## src/rtl/block_pkg.sv

```systemverilog
// Shared types for the vector feeder and its dot-product consumer.
package block_pkg;

  typedef enum logic {
    FILL    = 1'b0,
    PRESENT = 1'b1
  } feed_state_e;

  localparam int unsigned DATA_WIDTH_DEF = 8;
  localparam int unsigned BLOCK_SIZE_DEF = 3;

  function automatic int unsigned idx_width(input int unsigned bs);
    return $clog2(bs + 1);
  endfunction

  localparam int unsigned IDX_W = idx_width(BLOCK_SIZE_DEF);

  // Consumer side: one element product
  localparam int unsigned PROD_W = 2 * DATA_WIDTH_DEF;
  typedef logic [PROD_W-1:0] prod_t;

endpackage

```

## src/rtl/feeder_buf.sv

```systemverilog
// One A/B vector register pair with write-at-index, clear, bulk load and full flag.
module feeder_buf
  import block_pkg::*;
#(
  parameter int unsigned DATA_WIDTH = 8,
  parameter int unsigned BLOCK_SIZE = 3
) (
  input  logic                  clock,
  input  logic                  reset,
  input  logic                  clr_i,
  input  logic                  wr_en_i,
  input  logic                  wr_last_i,
  input  logic [DATA_WIDTH-1:0] wr_a_i,
  input  logic [DATA_WIDTH-1:0] wr_b_i,
  input  logic                  ld_en_i,
  input  logic [DATA_WIDTH-1:0] ld_a_i  [BLOCK_SIZE],
  input  logic [DATA_WIDTH-1:0] ld_b_i  [BLOCK_SIZE],
  output logic [DATA_WIDTH-1:0] a_o     [BLOCK_SIZE],
  output logic [DATA_WIDTH-1:0] b_o     [BLOCK_SIZE],
  output logic [DATA_WIDTH-1:0] nxt_a_c [BLOCK_SIZE],
  output logic [DATA_WIDTH-1:0] nxt_b_c [BLOCK_SIZE],
  output logic                  full_o,
  output logic                  done_c
);

  localparam int unsigned IW = idx_width(BLOCK_SIZE);

  logic [IW-1:0]         idx_q;
  logic                  full_q;
  logic [DATA_WIDTH-1:0] a_q [BLOCK_SIZE];
  logic [DATA_WIDTH-1:0] b_q [BLOCK_SIZE];

  // Contents as they will be after this cycle's write
  always_comb begin
    done_c = wr_en_i && ((idx_q == IW'(BLOCK_SIZE - 1)) || wr_last_i);
    for (int i = 0; i < BLOCK_SIZE; i++) begin
      nxt_a_c[i] = (wr_en_i && (idx_q == IW'(i))) ? wr_a_i : a_q[i];
      nxt_b_c[i] = (wr_en_i && (idx_q == IW'(i))) ? wr_b_i : b_q[i];
    end
  end

  always_ff @(posedge clock or negedge reset) begin
    if (!reset) begin
      idx_q  <= '0;
      full_q <= 1'b0;
      for (int i = 0; i < BLOCK_SIZE; i++) begin
        a_q[i] <= '0;
        b_q[i] <= '0;
      end
    end else if (clr_i) begin
      idx_q  <= '0;
      full_q <= 1'b0;
      for (int i = 0; i < BLOCK_SIZE; i++) begin
        a_q[i] <= '0;
        b_q[i] <= '0;
      end
    end else if (ld_en_i) begin
      idx_q  <= '0;
      full_q <= 1'b1;
      a_q    <= ld_a_i;
      b_q    <= ld_b_i;
    end else if (wr_en_i) begin
      idx_q  <= done_c ? '0 : idx_q + IW'(1);
      full_q <= full_q | done_c;
      a_q    <= nxt_a_c;
      b_q    <= nxt_b_c;
    end
  end

  assign a_o    = a_q;
  assign b_o    = b_q;
  assign full_o = full_q;

endmodule

```

## src/rtl/block_feeder.sv

```systemverilog
// Assembles streamed A/B operand pairs into zero-padded vectors for a dot-product stage.
// Define BLOCK_FEEDER_DBUF_EN to fill a second buffer while a vector is presented.
module block_feeder
  import block_pkg::*;
#(
  parameter int unsigned DATA_WIDTH = 8,
  parameter int unsigned BLOCK_SIZE = 3
) (
  input  logic                  clock,
  input  logic                  reset,
  input  logic                  in_valid,
  output logic                  in_ready,
  input  logic [DATA_WIDTH-1:0] in_a,
  input  logic [DATA_WIDTH-1:0] in_b,
  input  logic                  in_last,
  output logic [DATA_WIDTH-1:0] A [0:BLOCK_SIZE-1],
  output logic [DATA_WIDTH-1:0] B [0:BLOCK_SIZE-1],
  output logic                  out_valid,
  input  logic                  out_ready,
  output logic [15:0]           vec_count
);

  localparam int unsigned CNT_W = 16;

  feed_state_e      state_q, state_d;
  logic             ov_q, ov_d;
  logic             rdy_q, rdy_d;
  logic [CNT_W-1:0] cnt_q;
  logic             accept_c, hand_c;

  assign accept_c = in_valid && rdy_q;
  assign hand_c   = ov_q && out_ready;

`ifdef BLOCK_FEEDER_DBUF_EN
  logic                  fb_full, fb_done_c, move_c, fb_full_d;
  logic [DATA_WIDTH-1:0] fb_nxt_a [BLOCK_SIZE];
  logic [DATA_WIDTH-1:0] fb_nxt_b [BLOCK_SIZE];
  logic [DATA_WIDTH-1:0] unused_fa [BLOCK_SIZE];
  logic [DATA_WIDTH-1:0] unused_fb [BLOCK_SIZE];
  logic [DATA_WIDTH-1:0] unused_pa [BLOCK_SIZE];
  logic [DATA_WIDTH-1:0] unused_pb [BLOCK_SIZE];
  logic                  unused_pfull, unused_pdone;

  feeder_buf #(.DATA_WIDTH(DATA_WIDTH), .BLOCK_SIZE(BLOCK_SIZE)) u_fill (
    .clock     (clock),
    .reset     (reset),
    .clr_i     (move_c),
    .wr_en_i   (accept_c),
    .wr_last_i (in_last),
    .wr_a_i    (in_a),
    .wr_b_i    (in_b),
    .ld_en_i   (1'b0),
    .ld_a_i    (fb_nxt_a),
    .ld_b_i    (fb_nxt_b),
    .a_o       (unused_fa),
    .b_o       (unused_fb),
    .nxt_a_c   (fb_nxt_a),
    .nxt_b_c   (fb_nxt_b),
    .full_o    (fb_full),
    .done_c    (fb_done_c)
  );

  // Presentation buffer takes the fill buffer including the pair landing this cycle
  feeder_buf #(.DATA_WIDTH(DATA_WIDTH), .BLOCK_SIZE(BLOCK_SIZE)) u_pres (
    .clock     (clock),
    .reset     (reset),
    .clr_i     (hand_c && !move_c),
    .wr_en_i   (1'b0),
    .wr_last_i (1'b0),
    .wr_a_i    (DATA_WIDTH'(0)),
    .wr_b_i    (DATA_WIDTH'(0)),
    .ld_en_i   (move_c),
    .ld_a_i    (fb_nxt_a),
    .ld_b_i    (fb_nxt_b),
    .a_o       (A),
    .b_o       (B),
    .nxt_a_c   (unused_pa),
    .nxt_b_c   (unused_pb),
    .full_o    (unused_pfull),
    .done_c    (unused_pdone)
  );

  always_comb begin
    move_c    = ((state_q == FILL) || hand_c) && (fb_full || fb_done_c);
    fb_full_d = !move_c && (fb_full || fb_done_c);
    ov_d      = ov_q;
    if (move_c)      ov_d = 1'b1;
    else if (hand_c) ov_d = 1'b0;
    state_d   = ov_d ? PRESENT : FILL;
    rdy_d     = !(fb_full_d && ov_d);
  end
`else
  logic                  buf_done_c, unused_full;
  logic [DATA_WIDTH-1:0] zero_v    [BLOCK_SIZE];
  logic [DATA_WIDTH-1:0] unused_na [BLOCK_SIZE];
  logic [DATA_WIDTH-1:0] unused_nb [BLOCK_SIZE];

  always_comb begin
    for (int i = 0; i < BLOCK_SIZE; i++) zero_v[i] = '0;
  end

  feeder_buf #(.DATA_WIDTH(DATA_WIDTH), .BLOCK_SIZE(BLOCK_SIZE)) u_buf (
    .clock     (clock),
    .reset     (reset),
    .clr_i     (hand_c),
    .wr_en_i   (accept_c),
    .wr_last_i (in_last),
    .wr_a_i    (in_a),
    .wr_b_i    (in_b),
    .ld_en_i   (1'b0),
    .ld_a_i    (zero_v),
    .ld_b_i    (zero_v),
    .a_o       (A),
    .b_o       (B),
    .nxt_a_c   (unused_na),
    .nxt_b_c   (unused_nb),
    .full_o    (unused_full),
    .done_c    (buf_done_c)
  );

  always_comb begin
    state_d = state_q;
    ov_d    = ov_q;
    case (state_q)
      FILL: if (buf_done_c) begin
        state_d = PRESENT;
        ov_d    = 1'b1;
      end
      PRESENT: if (hand_c) begin
        state_d = FILL;
        ov_d    = 1'b0;
      end
      default: state_d = FILL;
    endcase
    rdy_d = (state_d == FILL);
  end
`endif

  always_ff @(posedge clock or negedge reset) begin
    if (!reset) begin
      state_q <= FILL;
      ov_q    <= 1'b0;
      rdy_q   <= 1'b0;
      cnt_q   <= '0;
    end else begin
      state_q <= state_d;
      ov_q    <= ov_d;
      rdy_q   <= rdy_d;
      if (hand_c) cnt_q <= cnt_q + CNT_W'(1);
    end
  end

  assign out_valid = ov_q;
  assign in_ready  = rdy_q;
  assign vec_count = cnt_q;

endmodule

```

## config.mk

```make
export PLATFORM = ihp-sg13g2
export DESIGN_NAME = block_feeder
export DESIGN_NICKNAME = d
export VERILOG_FILES = /design/src/rtl/block_pkg.sv /design/src/rtl/feeder_buf.sv /design/src/rtl/block_feeder.sv
export SDC_FILE = /design/constraint.sdc
export NUM_CORES = 1
export LEC_CHECK = 0
export ABC_AREA = 1
export BUFFER_PORTS_ARGS = -buffer_cell sg13g2_buf_1
export CORE_MARGIN = 35
export CORE_UTILIZATION = 56
export CTS_CLUSTER_SIZE = 5
export DETAILED_ROUTE_END_ITERATION = 12
export PLACE_DENSITY = 0.82
export SYNTH_ARGS = -nofsm -noshare
export SYNTH_HDL_FRONTEND = slang
export SYNTH_HIERARCHICAL = 1
export SYNTH_SLANG_ARGS = --single-unit
```

## constraint.sdc

```tcl
create_clock -name clock -period 1.4 [get_ports clock]
set_input_delay 0.42 -clock clock [delete_from_list [all_inputs] [get_ports clock]]
set_output_delay 0.42 -clock clock [all_outputs]
set_load 0.01 [all_outputs]
```

==> results of run 1 <==
-- path summary, 6_finish.rpt --
| kind | to | startpoint | cells after the start | slack (ns) |
|---|---|---|---|---|
| max | vec_count[14] | vec_count[2] | 9 | 0.09 |
| min | vec_count[15] | vec_count[15] | 1 | 0.28 |
| max reg2reg | vec_count[14] | vec_count[2] | 9 | 0.09 |
| min reg2reg | vec_count[15] | vec_count[15] | 1 | 0.28 |
| max in group asynchronous | u_buf/idx_q[0] | reset | 3 | 0.70 |
| min in group asynchronous | u_buf/b_o[13] | reset | 1 | 0.41 |
-- power groups by stage --
stage,clock network (W),registers [W],logic (W)
floorplan,0,0.00361,0.000977
global placement,0,0.00350,0.00167
detailed placement,0,0.00351,0.00173
CTS,0.00148,0.00349,0.00174
global route,0.00156,0.00352,0.00193
finish,0.00146,0.00349,0.00171
-- layout make-up --
cell class	count	share of cell area
clock inverter	11	0.007042
multi-input combinational	306	0.3333
tie	53	0.04524
clock buffer	17	0.04609
inverter	67	0.04332
sequential	69	0.3976
timing repair buffer	135	0.1274
-- through the flow --
stage	cell area, µm²	hold WS, ns	power [W]
global placement	8043	0.2686	0.005170
CTS	8495	0.2853	0.006710
floorplan	7319	0.2854	0.004584
finish	8502	0.2824	0.006658
detailed placement	8043	0.2760	0.005237
global route	8502	0.3093	0.007020
-- per-layer routing --
| layer | vias to the layer above | GRT usage | share of wire |
|---|---|---|---|
| Metal5 | - | 0 | 0 |
| Metal4 | 0 | 0.001179 | 0.027 |
| Metal3 | 87 | 0.1012 | 0.43 |
| Metal2 | 1546 | 0.1599 | 0.54 |
| Metal1 | 1885 | - | - |
-- layout by cell type (no fill, tap or decap), types with 10 or more instances in the layout --
cell type and instances:
sg13g2_o21ai_1 52, sg13g2_a21oi_2 10, sg13g2_dfrbpq_1 69, sg13g2_inv_1 76, sg13g2_tielo 53, sg13g2_buf_1 119, sg13g2_nand2_2 12, sg13g2_a21oi_1 42
sg13g2_buf_8 20, sg13g2_nand2_1 84, sg13g2_nand2b_2 10, sg13g2_nand3_1 54
-- sequential cells by signal, indices dropped and copies added, names as in the netlist --
name         cells
in_ready         1
out_valid        1
state_q          1
u_buf/a_o       24
u_buf/b_o       24
u_buf/idx_q      2
vec_count       16
==> flow_summary.html, run 1 <==
<table>
<tr><th>Metric</th><th>Value</th></tr>
<tr><th colspan="2">Floorplan</th></tr>
<tr><td>Tapcells inserted</td><td>0</td></tr>
<tr><td>Die height</td><td>181.3 µm</td></tr>
<tr><td># IOs</td><td>87</td></tr>
<tr><td>Row count</td><td>28</td></tr>
<tr><td>Total die area</td><td>32,880 µm²</td></tr>
<tr><td>Die Width</td><td>roughly 180 µm</td></tr>
<tr><td>Initial Util</td><td>0.5915</td></tr>
<tr><td>Core box area</td><td>between 10,000 and 15,000 µm²</td></tr>
<tr><th colspan="2">Drt</th></tr>
<tr><td>Wire length on Metal2</td><td>8495 µm</td></tr>
<tr><td>Metal4 wirelength from detailed routing</td><td>428 µm</td></tr>
<tr><td>Starting DRC count in detailed routing</td><td>257</td></tr>
<tr><td>Routed WL per cell</td><td>between 20 and 25 µm</td></tr>
<tr><td>Number of vias per cell after detailed routing</td><td>~5.3</td></tr>
<tr><td>DRT antenna net count</td><td>0</td></tr>
<tr><td>Detailed-router iteration count before antenna repair</td><td>4</td></tr>
<tr><td>Detailed-route via count</td><td>3,518</td></tr>
<tr><td>Total Metal3 wirelength after detailed routing</td><td>6838 µm</td></tr>
<tr><td>Remaining design rule violation count</td><td>0</td></tr>
<tr><td>Total Wirelength</td><td>around 16,000 µm</td></tr>
<tr><th colspan="2">Worst setup path</th></tr>
<tr><td>Worst Path Buf+Inv</td><td>1</td></tr>
<tr><td>Slowest cell on crit path</td><td>sg13g2_dfrbpq_1</td></tr>
<tr><td>Worst setup path class</td><td>flop to flop</td></tr>
<tr><td>Category of cells accounting for the largest share of critical-path delay</td><td>simple AND/OR/NAND/NOR gates</td></tr>
<tr><td>Signal arrival time at the worst endpoint</td><td>about 1.5 ns</td></tr>
<tr><td>Cells along the critical path</td><td>inv_1 &gt; nor3_2 &gt; nand4_1 &gt; nor3_1 &gt; nand4_1 &gt; nor3_2 &gt; nand2_1 &gt; nand2_1 &gt; nand2_1</td></tr>
<tr><td>Kind of end point of the critical path</td><td>flop</td></tr>
<tr><td>Biggest fanout along the worst timing path</td><td>4</td></tr>
<tr><td>Most Frequent Cell on Critical Path</td><td>sg13g2_nand2_1</td></tr>
<tr><td>Required time at the endpoint of the critical path</td><td>1.63 ns</td></tr>
<tr><td>Largest stage delay on the critical path</td><td>0.21 ns</td></tr>
<tr><td>Worst setup SP type</td><td>flop</td></tr>
<tr><th colspan="2">Clocking</th></tr>
<tr><td>Root Buffer Master</td><td>sg13g2_buf_4</td></tr>
<tr><td>Clock latency reported for the late side of the worst-skew pair</td><td>0.34 ns</td></tr>
<tr><td>Clock sinks</td><td>69</td></tr>
<tr><td>CTS Buf Count</td><td>17</td></tr>
<tr><td>Number of buffers inserted to repair setup after CTS</td><td>0</td></tr>
<tr><td>Hold Buf Count CTS</td><td>0</td></tr>
<tr><td>Largest buffer count on any clock path</td><td>2</td></tr>
<tr><td>H-tree Lvls</td><td>4</td></tr>
<tr><td>Worst-path clk slew</td><td>0.03 ns</td></tr>
<tr><td>Clock tree from TritonCTS</td><td>built</td></tr>
<tr><td>PostCTS Resize Cnt</td><td>0</td></tr>
<tr><th colspan="2">Logic synthesis</th></tr>
<tr><td>Mapped cell area</td><td>6942 µm²</td></tr>
<tr><td>Warning count from the yosys run</td><td>4</td></tr>
<tr><td>Post-Synthesis Mean Instance Area</td><td>between 10 and 15 µm²</td></tr>
<tr><td>Number of cells produced by synthesis</td><td>472</td></tr>
<tr><th colspan="2">Pwr</th></tr>
<tr><td>Proportion of total power due to net switching</td><td>0.2680</td></tr>
<tr><td>Psw</td><td>between 0.0015 and 0.002 W</td></tr>
<tr><td>Proportion of power drawn by flip-flops and latches</td><td>0.523</td></tr>
<tr><td>Power density of the placed cells</td><td>783.1 nW/µm²</td></tr>
<tr><td>Design internal power</td><td>0.004874 W</td></tr>
<tr><td>LEAKAGE</td><td>254.3 nW</td></tr>
<tr><td>Maximum VDD drop</td><td>0.01057 V</td></tr>
<tr><td>Clock network fraction of total power</td><td>0.219</td></tr>
<tr><td>Comb power frac</td><td>0.257</td></tr>
<tr><th colspan="2">Placed design</th></tr>
<tr><td>Cell count after placement</td><td>630</td></tr>
<tr><td>Worst slack at placement</td><td>roughly 0.0018 ns</td></tr>
<tr><td>Number of port buffers</td><td>86</td></tr>
<tr><td>Sum of net half-perimeters after detailed placement</td><td>around 12,000 µm</td></tr>
<tr><td>Placer congestion estimate</td><td>0.5230</td></tr>
<tr><th colspan="2">Job</th></tr>
<tr><td># Max-Cap Violations</td><td>0</td></tr>
<tr><th colspan="2">Final layout</th></tr>
<tr><td>Footprint of the multi-input gates</td><td>2834 µm²</td></tr>
<tr><td>Ant. Diodes</td><td>0</td></tr>
<tr><td>Share of cells above drive strength 1</td><td>0.1125</td></tr>
<tr><td>Layout net count</td><td>670</td></tr>
<tr><td>Storage element area</td><td>3380 µm²</td></tr>
<tr><td>Synth-to-Final Area Change</td><td>22.48%</td></tr>
<tr><td>Non-filler instance count after layout</td><td>around 660</td></tr>
<tr><td>Filler Cells Inserted</td><td>541</td></tr>
<tr><td>Share of the core filled with cells</td><td>0.7245</td></tr>
<tr><th colspan="2">Global route</th></tr>
<tr><td>Maximum number of pins on one net before global-route repair</td><td>97</td></tr>
<tr><td>Wire length of the first global-routing pass</td><td>24,090 µm</td></tr>
<tr><td>Number of antenna violations at the first check in global routing</td><td>0</td></tr>
<tr><td>Vias in the first global route</td><td>3,504</td></tr>
<tr><td>Gr usage total</td><td>0.06404</td></tr>
<tr><td>Grt total ovfl</td><td>0</td></tr>
<tr><th colspan="2">Timing</th></tr>
<tr><td>Final Slew Violations</td><td>0</td></tr>
<tr><td>Achievable clock frequency</td><td>around 760 MHz</td></tr>
<tr><td>Setup clock skew after layout</td><td>0.01239 ns</td></tr>
<tr><td>Total setup violations reported at the end of the flow</td><td>0</td></tr>
<tr><td>Post-layout minimum cycle time</td><td>1.313 ns</td></tr>
<tr><td>Worst-case headroom to the max-slew limit</td><td>0.9079</td></tr>
<tr><td>Tcrit/Tclk final</td><td>0.9375</td></tr>
<tr><td>Number of max-fanout violations in the final report</td><td>1</td></tr>
<tr><td>Worst slew pin tran</td><td>0.2310 ns</td></tr>
<tr><td>Final Worst Setup Slack</td><td>0.08744 ns</td></tr>
<tr><td>Setup tns final</td><td>0 ns</td></tr>
<tr><td>RSZ-0062 raised after global routing</td><td>no</td></tr>
<tr><td>Hold Fails Final Rpt</td><td>0</td></tr>
<tr><th colspan="2">Status</th></tr>
<tr><td>Result of the run</td><td>complete, but fails checks</td></tr>
<tr><td>Violations in the final reports</td><td>max-fanout violations</td></tr>
<tr><th colspan="2">Min path</th></tr>
<tr><td>Hold/Removal Path Class</td><td>flop to flop</td></tr>
</table>
No activity file was read; power rests on OpenSTA's default activity.
==> run 2, diff against run 1 <==
==> constraint.sdc (replaced) <==
create_clock -name clock -period 1.25 [get_ports clock]
set_input_delay 0.375 -clock clock [delete_from_list [all_inputs] [get_ports clock]]
set_output_delay 0.375 -clock clock [all_outputs]
set_load 0.01 [all_outputs]
==> run 2 against run 1 <==
Net effect: the run ends with max-fanout violations, negative setup slack unresolved; sequential share of layout area is 0.74 points lower; count of clock-buffer cells in the layout stayed put; setup slack worse by 0.16 ns; die area stayed put; first-iteration DRC count is 9.7% higher; non-clock buffer count is 17 higher; worst hold slack hardly changed; sequential power is 12% higher; critical path type unchanged; largest power group unchanged; highest routed layer is now Metal5.
==> flow_summary.html, run 2 (synthesis results as in run 1) <==
<table>
<tr><th>Metric</th><th>Value</th></tr>
<tr><th colspan="2">Placed design</th></tr>
<tr><td>Placer congestion estimate</td><td>0.5255</td></tr>
<tr><td>Sum of net half-perimeters after detailed placement</td><td>roughly 13,000 µm</td></tr>
<tr><td>Cell Area, Placed</td><td>8179 µm²</td></tr>
<tr><td>Number of port buffers</td><td>86</td></tr>
<tr><td>Cell count after placement</td><td>between 600 and 700</td></tr>
<tr><th colspan="2">Timing</th></tr>
<tr><td>Tcrit/Tclk final</td><td>1.061</td></tr>
<tr><td>Final Slew Violations</td><td>0</td></tr>
<tr><td>Final Worst Setup Slack</td><td>-0.07582 ns</td></tr>
<tr><td>Worst slew pin tran</td><td>0.2334 ns</td></tr>
<tr><td>Number of max-fanout violations in the final report</td><td>1</td></tr>
<tr><td>Total setup violations reported at the end of the flow</td><td>3</td></tr>
<tr><td>Setup clock skew after layout</td><td>about 0.0034 ns</td></tr>
<tr><td>Achievable clock frequency</td><td>between 700 and 800 MHz</td></tr>
<tr><td>Hold Fails Final Rpt</td><td>0</td></tr>
<tr><td>Worst-case headroom to the max-slew limit</td><td>0.9069</td></tr>
<tr><td>RSZ-0062 raised after global routing</td><td>yes</td></tr>
<tr><td>Post-layout minimum cycle time</td><td>between 1 and 1.5 ns</td></tr>
<tr><th colspan="2">Clocking</th></tr>
<tr><td>Worst-path clk slew</td><td>0.03 ns</td></tr>
<tr><td>H-tree Lvls</td><td>4</td></tr>
<tr><td>Clock sinks</td><td>69</td></tr>
<tr><td>Clock latency reported for the late side of the worst-skew pair</td><td>roughly 0.33 ns</td></tr>
<tr><td>Root Buffer Master</td><td>sg13g2_buf_4</td></tr>
<tr><td>Clock tree from TritonCTS</td><td>built</td></tr>
<tr><td>CTS Buf Count</td><td>17</td></tr>
<tr><td>Largest buffer count on any clock path</td><td>2</td></tr>
<tr><th colspan="2">Worst setup path</th></tr>
<tr><td>Worst setup SP type</td><td>flop</td></tr>
<tr><td>Worst setup path class</td><td>flop to flop</td></tr>
<tr><td>Crit Reg-Reg Startpoint</td><td>vec_count[3]</td></tr>
<tr><td>Category of cells accounting for the largest share of critical-path delay</td><td>simple AND/OR/NAND/NOR gates</td></tr>
<tr><td>Required time at the endpoint of the critical path</td><td>~1.5 ns</td></tr>
<tr><td>Worst R2R Path Depth</td><td>11</td></tr>
<tr><td>Biggest fanout along the worst timing path</td><td>3</td></tr>
<tr><td>Worst Path Buf+Inv</td><td>3</td></tr>
<tr><td>Largest stage delay on the critical path</td><td>0.20 ns</td></tr>
<tr><td>Slowest cell on crit path</td><td>sg13g2_dfrbpq_2</td></tr>
<tr><td>Worst flop-to-flop path endpoint</td><td>vec_count[14]</td></tr>
<tr><td>Most Frequent Cell on Critical Path</td><td>sg13g2_nand2_1</td></tr>
<tr><td>Cells along the critical path</td><td>inv_4 &gt; nor3_2 &gt; nand4_1 &gt; buf_1 &gt; nor3_2 &gt; nand4_1 &gt; nor3_1 &gt; buf_2 &gt; nand2_1 &gt; nand2_1 &gt; nand2_1</td></tr>
<tr><td>Signal arrival time at the worst endpoint</td><td>1.54 ns</td></tr>
<tr><td>Kind of end point of the critical path</td><td>flop</td></tr>
<tr><td>Setup slack of the worst register-to-register path</td><td>-0.08 ns</td></tr>
<tr><th colspan="2">Status</th></tr>
<tr><td>Violations in the final reports</td><td>max-fanout violations, negative setup slack</td></tr>
<tr><td>Result of the run</td><td>complete, but fails checks</td></tr>
<tr><th colspan="2">Final layout</th></tr>
<tr><td>Synth-to-Final Area Change</td><td>25.07%</td></tr>
<tr><td>Non-filler instance count after layout</td><td>slightly below 700</td></tr>
<tr><td>Ant. Diodes</td><td>0</td></tr>
<tr><td>Commonest cells after routing, fill and taps aside</td><td>sg13g2_buf_1, sg13g2_nand2_1, sg13g2_inv_1, sg13g2_dfrbpq_1, sg13g2_nand3_1</td></tr>
<tr><td>Layout net count</td><td>687</td></tr>
<tr><td>Most common cell after layout, fill and taps aside</td><td>sg13g2_buf_1</td></tr>
<tr><td>Share of cells above drive strength 1</td><td>0.1289</td></tr>
<tr><td>Layout Cell Area excl Fill</td><td>8682 µm²</td></tr>
<tr><th colspan="2">Floorplan</th></tr>
<tr><td># IOs</td><td>87</td></tr>
<tr><td>Die Width</td><td>181.3 µm</td></tr>
<tr><td>Total die area</td><td>32,880 µm²</td></tr>
<tr><td>Initial Util</td><td>0.5915</td></tr>
<tr><td>Row count</td><td>28</td></tr>
<tr><td>Core box area</td><td>11,740 µm²</td></tr>
<tr><td>Tapcells inserted</td><td>0</td></tr>
<tr><td>Die height</td><td>181.3 µm</td></tr>
<tr><th colspan="2">Drt</th></tr>
<tr><td>Metal4 wirelength from detailed routing</td><td>roughly 800 µm</td></tr>
<tr><td>DRT antenna net count</td><td>0</td></tr>
<tr><td>Starting DRC count in detailed routing</td><td>~280</td></tr>
<tr><td>Routed WL per cell</td><td>between 20 and 25 µm</td></tr>
<tr><td>Wire length on Metal2</td><td>8597 µm</td></tr>
<tr><td>Detailed-router iteration count before antenna repair</td><td>5</td></tr>
<tr><td>Total Wirelength</td><td>16,190 µm</td></tr>
<tr><td>Remaining design rule violation count</td><td>0</td></tr>
<tr><td>Total Metal3 wirelength after detailed routing</td><td>~6700 µm</td></tr>
<tr><td>Number of vias per cell after detailed routing</td><td>5.403</td></tr>
<tr><td>Detailed-route via count</td><td>3,647</td></tr>
<tr><th colspan="2">Pwr</th></tr>
<tr><td>Maximum VDD drop</td><td>between 0.01 and 0.015 V</td></tr>
<tr><td>Power density of the placed cells</td><td>869.7 nW/µm²</td></tr>
<tr><td>LEAKAGE</td><td>238.2 nW</td></tr>
<tr><td>Final total power</td><td>0.007551 W</td></tr>
<tr><th colspan="2">Global route</th></tr>
<tr><td>Wire length of the first global-routing pass</td><td>25,130 µm</td></tr>
<tr><td>Gr usage total</td><td>0.06639</td></tr>
<tr><td>Maximum number of pins on one net before global-route repair</td><td>97</td></tr>
<tr><td>Grt total ovfl</td><td>0</td></tr>
<tr><td>Number of antenna violations at the first check in global routing</td><td>0</td></tr>
<tr><td>Vias in the first global route</td><td>roughly 3,600</td></tr>
<tr><th colspan="2">Min path</th></tr>
<tr><td>Min-Delay Endpoint</td><td>vec_count[15]</td></tr>
<tr><td>Hold/Removal Path Class</td><td>flop to flop</td></tr>
<tr><td>HP Start</td><td>vec_count[15]</td></tr>
<tr><td>Number of cells on the worst hold path</td><td>1</td></tr>
<tr><th colspan="2">Job</th></tr>
<tr><td># Max-Cap Violations</td><td>0</td></tr>
</table>
run 2: cell count changes in the layout (fill, tap and decap cells not counted), sizes merged:
cell / delta
buf: +17
run 2: worst max-delay path by stage:
| stage | start | to | slack, ns | cells after the start |
|---|---|---|---|---|
| 2_1_floorplan | out_ready | vec_count[15] | -0.02 | 6 |
| 3_3_place_gp | in_valid | u_buf/b_o[1] | -0.0005 | 8 |
| 3_5_place_dp | in_valid | u_buf/b_o[12] | -0.04 | 8 |
| 4_1_cts | vec_count[0] | vec_count[14] | -0.01 | 10 |
| 5_1_grt | vec_count[1] | vec_count[14] | -0.13 | 10 |
| 6_report | vec_count[3] | vec_count[14] | -0.08 | 11 |
run 2: stage by stage:
step             TNS (ns)  utilization  hold slack, ns  setup WS (ns)
4_1_cts          -0.01394       0.7355          0.2822       -0.01394
3_3_place_gp   -0.0005442       0.6970          0.2702     -0.0005442
5_1_grt           -0.4877       0.7398          0.2901        -0.1306
6_report          -0.1215       0.7398          0.2827       -0.07582
3_5_place_dp      -0.1701       0.6970          0.2708       -0.04339
2_1_floorplan    -0.01820            -          0.2854       -0.01820
run 2: repair_timing:
item	CTS	global route
endpoints found under the setup margin	1	5
setup buffers	0	3
gates resized for setup	0	12
hold buffers	0	0
pin swaps	0	2
run 2: cell type report:
cell class	instances	area (µm²)
flip-flops and latches	69	3387
fillers	578	3054
multi-input cells	306	2834
repair buffers	152	1250
clock buffers	17	391.9
tie cells	53	384.7
inverters	67	373.8
clock inverters	11	59.88
run 2: metal layers:
metal | vias to the layer above | share of wire | global-route usage
Metal4 | 6 | 0.049 | 0.001572
Metal2 | 1610 | 0.53 | 0.1732
Metal3 | 111 | 0.42 | 0.09884
Metal1 | 1920 | - | -
Metal5 | - | 0.0027 | 0
run 2: power breakdown:
group | switching (W) | internal [W] | total, W
logic | 0.00120 | 0.000818 | 0.00202
registers | 0.000177 | 0.00373 | 0.00391
clock network | 0.000636 | 0.000990 | 0.00163
==> run 3, diff against run 2 <==
--- a/config.mk
+++ b/config.mk
@@ -8,10 +8,10 @@
 export ABC_AREA = 1
 export BUFFER_PORTS_ARGS = -buffer_cell sg13g2_buf_1
 export CORE_MARGIN = 35
-export CORE_UTILIZATION = 56
+export CORE_UTILIZATION = 60
 export CTS_CLUSTER_SIZE = 5
 export DETAILED_ROUTE_END_ITERATION = 12
-export PLACE_DENSITY = 0.82
+export PLACE_DENSITY = 0.87
 export SYNTH_ARGS = -nofsm -noshare
 export SYNTH_HDL_FRONTEND = slang
 export SYNTH_HIERARCHICAL = 1
==> constraint.sdc (replaced) <==
create_clock -name clock -period 1.6 [get_ports clock]
set_input_delay 0.48 -clock clock [delete_from_list [all_inputs] [get_ports clock]]
set_output_delay 0.48 -clock clock [all_outputs]
set_load 0.01 [all_outputs]
==> run 3 against run 2 <==
Net effect: the flow finishes with violations (max-fanout violations); worst hold slack better by 0.015 ns; clock skew up 0.0017 ns; power down 24%; via count down 2.2%; critical path type unchanged; critical endpoint unchanged.
==> flow_summary.html, run 3 (synthesis results as in run 1) <==
<table>
<tr><th>Metric</th><th>Value</th></tr>
<tr><th colspan="2">Status</th></tr>
<tr><td>Result of the run</td><td>complete, but fails checks</td></tr>
<tr><td>Violations in the final reports</td><td>max-fanout violations</td></tr>
<tr><th colspan="2">Floorplan</th></tr>
<tr><td>Row count</td><td>27</td></tr>
<tr><td>Total die area</td><td>31,530 µm²</td></tr>
<tr><td>Die height</td><td>177.6 µm</td></tr>
<tr><td>Tapcells inserted</td><td>0</td></tr>
<tr><td>Initial Util</td><td>0.6326</td></tr>
<tr><td>Core box area</td><td>roughly 11,000 µm²</td></tr>
<tr><td># IOs</td><td>87</td></tr>
<tr><td>Die Width</td><td>177.6 µm</td></tr>
<tr><th colspan="2">Worst setup path</th></tr>
<tr><td>Worst setup SP type</td><td>flop</td></tr>
<tr><td>Setup slack of the worst register-to-register path</td><td>~0.14 ns</td></tr>
<tr><td>Setup crit start</td><td>vec_count[1]</td></tr>
<tr><td>Largest stage delay on the critical path</td><td>~0.24 ns</td></tr>
<tr><td>Slowest cell on crit path</td><td>sg13g2_dfrbpq_1</td></tr>
<tr><td>Required time at the endpoint of the critical path</td><td>approximately 1.8 ns</td></tr>
<tr><td>Worst R2R Path Depth</td><td>9</td></tr>
<tr><td>Worst setup path class</td><td>flop to flop</td></tr>
<tr><td>Biggest fanout along the worst timing path</td><td>5</td></tr>
<tr><td>Worst Path Buf+Inv</td><td>0</td></tr>
<tr><td>Crit Reg-Reg Startpoint</td><td>vec_count[1]</td></tr>
<tr><td>Worst flop-to-flop path endpoint</td><td>vec_count[14]</td></tr>
<tr><td>Kind of end point of the critical path</td><td>flop</td></tr>
<tr><td>Signal arrival time at the worst endpoint</td><td>between 1.5 and 2 ns</td></tr>
<tr><td>Critical Path Sink</td><td>vec_count[14]</td></tr>
<tr><td>Category of cells accounting for the largest share of critical-path delay</td><td>simple AND/OR/NAND/NOR gates</td></tr>
<tr><td>Stages on the worst setup path</td><td>9</td></tr>
<tr><td>Most Frequent Cell on Critical Path</td><td>sg13g2_nand2_1</td></tr>
<tr><td>Cells along the critical path</td><td>nand2_2 &gt; nor3_2 &gt; nand4_1 &gt; nor3_1 &gt; nand4_1 &gt; nor3_1 &gt; nand2_1 &gt; nand2_1 &gt; nand2_1</td></tr>
<tr><th colspan="2">Min path</th></tr>
<tr><td>Hold/Removal Path Class</td><td>flop to flop</td></tr>
<tr><th colspan="2">Drt</th></tr>
<tr><td>Total Wirelength</td><td>15,760 µm</td></tr>
<tr><td>Remaining design rule violation count</td><td>0</td></tr>
<tr><td>Routed WL per cell</td><td>24.18 µm</td></tr>
<tr><td>Starting DRC count in detailed routing</td><td>298</td></tr>
<tr><td>Total Metal3 wirelength after detailed routing</td><td>6665 µm</td></tr>
<tr><td>Detailed-route via count</td><td>3,566</td></tr>
<tr><td>Number of vias per cell after detailed routing</td><td>5.469</td></tr>
<tr><td>Detailed-router iteration count before antenna repair</td><td>4</td></tr>
<tr><td>Wire length on Metal2</td><td>about 8400 µm</td></tr>
<tr><td>Metal4 wirelength from detailed routing</td><td>740 µm</td></tr>
<tr><td>DRT antenna net count</td><td>0</td></tr>
<tr><th colspan="2">Final layout</th></tr>
<tr><td>Footprint of the multi-input gates</td><td>between 2000 and 3000 µm²</td></tr>
<tr><td>Layout net count</td><td>664</td></tr>
<tr><td>Synth-to-Final Area Change</td><td>20.70%</td></tr>
<tr><td>Commonest cells after routing, fill and taps aside</td><td>sg13g2_buf_1, sg13g2_nand2_1, sg13g2_inv_1, sg13g2_dfrbpq_1, sg13g2_nand3_1</td></tr>
<tr><td>Filler Cells Inserted</td><td>476</td></tr>
<tr><td>Share of cells above drive strength 1</td><td>0.1012</td></tr>
<tr><td>Storage element area</td><td>3380 µm²</td></tr>
<tr><td>Most common cell after layout, fill and taps aside</td><td>sg13g2_buf_1</td></tr>
<tr><td>Ant. Diodes</td><td>0</td></tr>
<tr><th colspan="2">Global route</th></tr>
<tr><td>Maximum number of pins on one net before global-route repair</td><td>between 90 and 100</td></tr>
<tr><td>Number of antenna violations at the first check in global routing</td><td>0</td></tr>
<tr><td>Gr usage total</td><td>0.06787</td></tr>
<tr><td>Wire length of the first global-routing pass</td><td>approximately 24,000 µm</td></tr>
<tr><td>Vias in the first global route</td><td>roughly 3,500</td></tr>
<tr><td>Grt total ovfl</td><td>0</td></tr>
<tr><th colspan="2">Clocking</th></tr>
<tr><td>Clock tree from TritonCTS</td><td>built</td></tr>
<tr><td>Clock latency reported for the late side of the worst-skew pair</td><td>about 0.34 ns</td></tr>
<tr><td>Largest buffer count on any clock path</td><td>2</td></tr>
<tr><td>Hold Buf Count CTS</td><td>0</td></tr>
<tr><td>Number of buffers inserted to repair setup after CTS</td><td>0</td></tr>
<tr><td>Worst-path clk slew</td><td>0.03 ns</td></tr>
<tr><td>Root Buffer Master</td><td>sg13g2_buf_4</td></tr>
<tr><td>H-tree Lvls</td><td>4</td></tr>
<tr><td>Clock sinks</td><td>69</td></tr>
<tr><td>PostCTS Resize Cnt</td><td>0</td></tr>
<tr><td>CTS Buf Count</td><td>17</td></tr>
<tr><th colspan="2">Placed design</th></tr>
<tr><td>Number of port buffers</td><td>86</td></tr>
<tr><td>Worst slack at placement</td><td>0.1358 ns</td></tr>
<tr><td>Placer congestion estimate</td><td>0.5273</td></tr>
<tr><td>Sum of net half-perimeters after detailed placement</td><td>12,490 µm</td></tr>
<tr><th colspan="2">Timing</th></tr>
<tr><td>Worst-case headroom to the max-slew limit</td><td>0.8950</td></tr>
<tr><td>Setup clock skew after layout</td><td>0.005158 ns</td></tr>
<tr><td>Worst slew pin tran</td><td>0.2633 ns</td></tr>
<tr><td>Final Slew Violations</td><td>0</td></tr>
<tr><td>Hold Fails Final Rpt</td><td>0</td></tr>
<tr><td>Final Worst Setup Slack</td><td>0.1360 ns</td></tr>
<tr><td>Post-layout minimum cycle time</td><td>about 1.5 ns</td></tr>
<tr><td>Total setup violations reported at the end of the flow</td><td>0</td></tr>
<tr><td>Tcrit/Tclk final</td><td>0.9150</td></tr>
<tr><td>RSZ-0062 raised after global routing</td><td>no</td></tr>
<tr><td>Number of max-fanout violations in the final report</td><td>1</td></tr>
<tr><td>Setup tns final</td><td>0 ns</td></tr>
<tr><td>Achievable clock frequency</td><td>683.0 MHz</td></tr>
<tr><th colspan="2">Pwr</th></tr>
<tr><td>LEAKAGE</td><td>213.5 nW</td></tr>
<tr><td>Psw</td><td>0.001544 W</td></tr>
<tr><td>Design internal power</td><td>0.004227 W</td></tr>
<tr><td>Final total power</td><td>0.005771 W</td></tr>
<tr><td>Comb power frac</td><td>0.248</td></tr>
<tr><td>Clock network fraction of total power</td><td>0.218</td></tr>
<tr><td>Proportion of total power due to net switching</td><td>0.2675</td></tr>
<tr><td>Proportion of power drawn by flip-flops and latches</td><td>0.533</td></tr>
<tr><td>Maximum VDD drop</td><td>0.008771 V</td></tr>
<tr><td>Power density of the placed cells</td><td>688.7 nW/µm²</td></tr>
<tr><th colspan="2">Job</th></tr>
<tr><td># Max-Cap Violations</td><td>0</td></tr>
</table>
run 3: changes by cell type in the layout (fill, tap and decap cells not counted), moves of 3 or more:
| cell | change |
|---|---|
| sg13g2_buf_1 | -8 |
| sg13g2_buf_8 | -5 |
| sg13g2_buf_4 | -3 |
| sg13g2_buf_2 | -7 |
| sg13g2_dfrbpq_2 | -4 |
| sg13g2_dfrbpq_1 | +4 |
run 3: power groups by stage:
stage / logic (W) / registers (W) / clock network [W]
2_1_floorplan: 0.000855 / 0.00316 / 0
3_3_place_gp: 0.00140 / 0.00308 / 0
3_5_place_dp: 0.00144 / 0.00310 / 0
4_1_cts: 0.00146 / 0.00308 / 0.00128
5_1_grt: 0.00162 / 0.00311 / 0.00135
6_report: 0.00143 / 0.00308 / 0.00126
run 3: cell type report:
cell class | count | share of cell area
sequential | 69 | 0.4034
multi-input combinational | 306 | 0.3374
inverter | 67 | 0.04396
timing repair buffer | 129 | 0.1154
clock inverter | 11 | 0.007146
tie | 53 | 0.04591
clock buffer | 17 | 0.04677
run 3: metal layers:
metal / vias to the layer above / global-route usage / share of wire
Metal1: 1867 / - / -
Metal2: 1577 / 0.1780 / 0.53
Metal3: 122 / 0.09930 / 0.42
Metal4: 0 / 0.002946 / 0.047
Metal5: - / 0 / 0
run 3: worst min path at each step:
stage	slack [ns]	start	depth (start not counted)	end
finish	0.30	vec_count[15]	1	vec_count[15]
global route	0.32	vec_count[15]	1	vec_count[15]
global placement	0.27	vec_count[15]	1	vec_count[15]
floorplan	0.29	vec_count[15]	1	vec_count[15]
detailed placement	0.29	vec_count[15]	1	vec_count[15]
CTS	0.30	vec_count[15]	1	vec_count[15]
run 3: per-stage QoR:
| step | cells | utilization | cell area (µm²) | hold slack (ns) |
|---|---|---|---|---|
| after floorplan | 524 | - | 7319 | 0.2854 |
| after global placement | 624 | 0.7224 | 7927 | 0.2703 |
| after detailed placement | 624 | 0.7224 | 7927 | 0.2851 |
| after CTS | 652 | 0.7636 | 8379 | 0.2967 |
| after global routing | 652 | 0.7636 | 8379 | 0.3183 |
| final | 652 | 0.7636 | 8379 | 0.2981 |
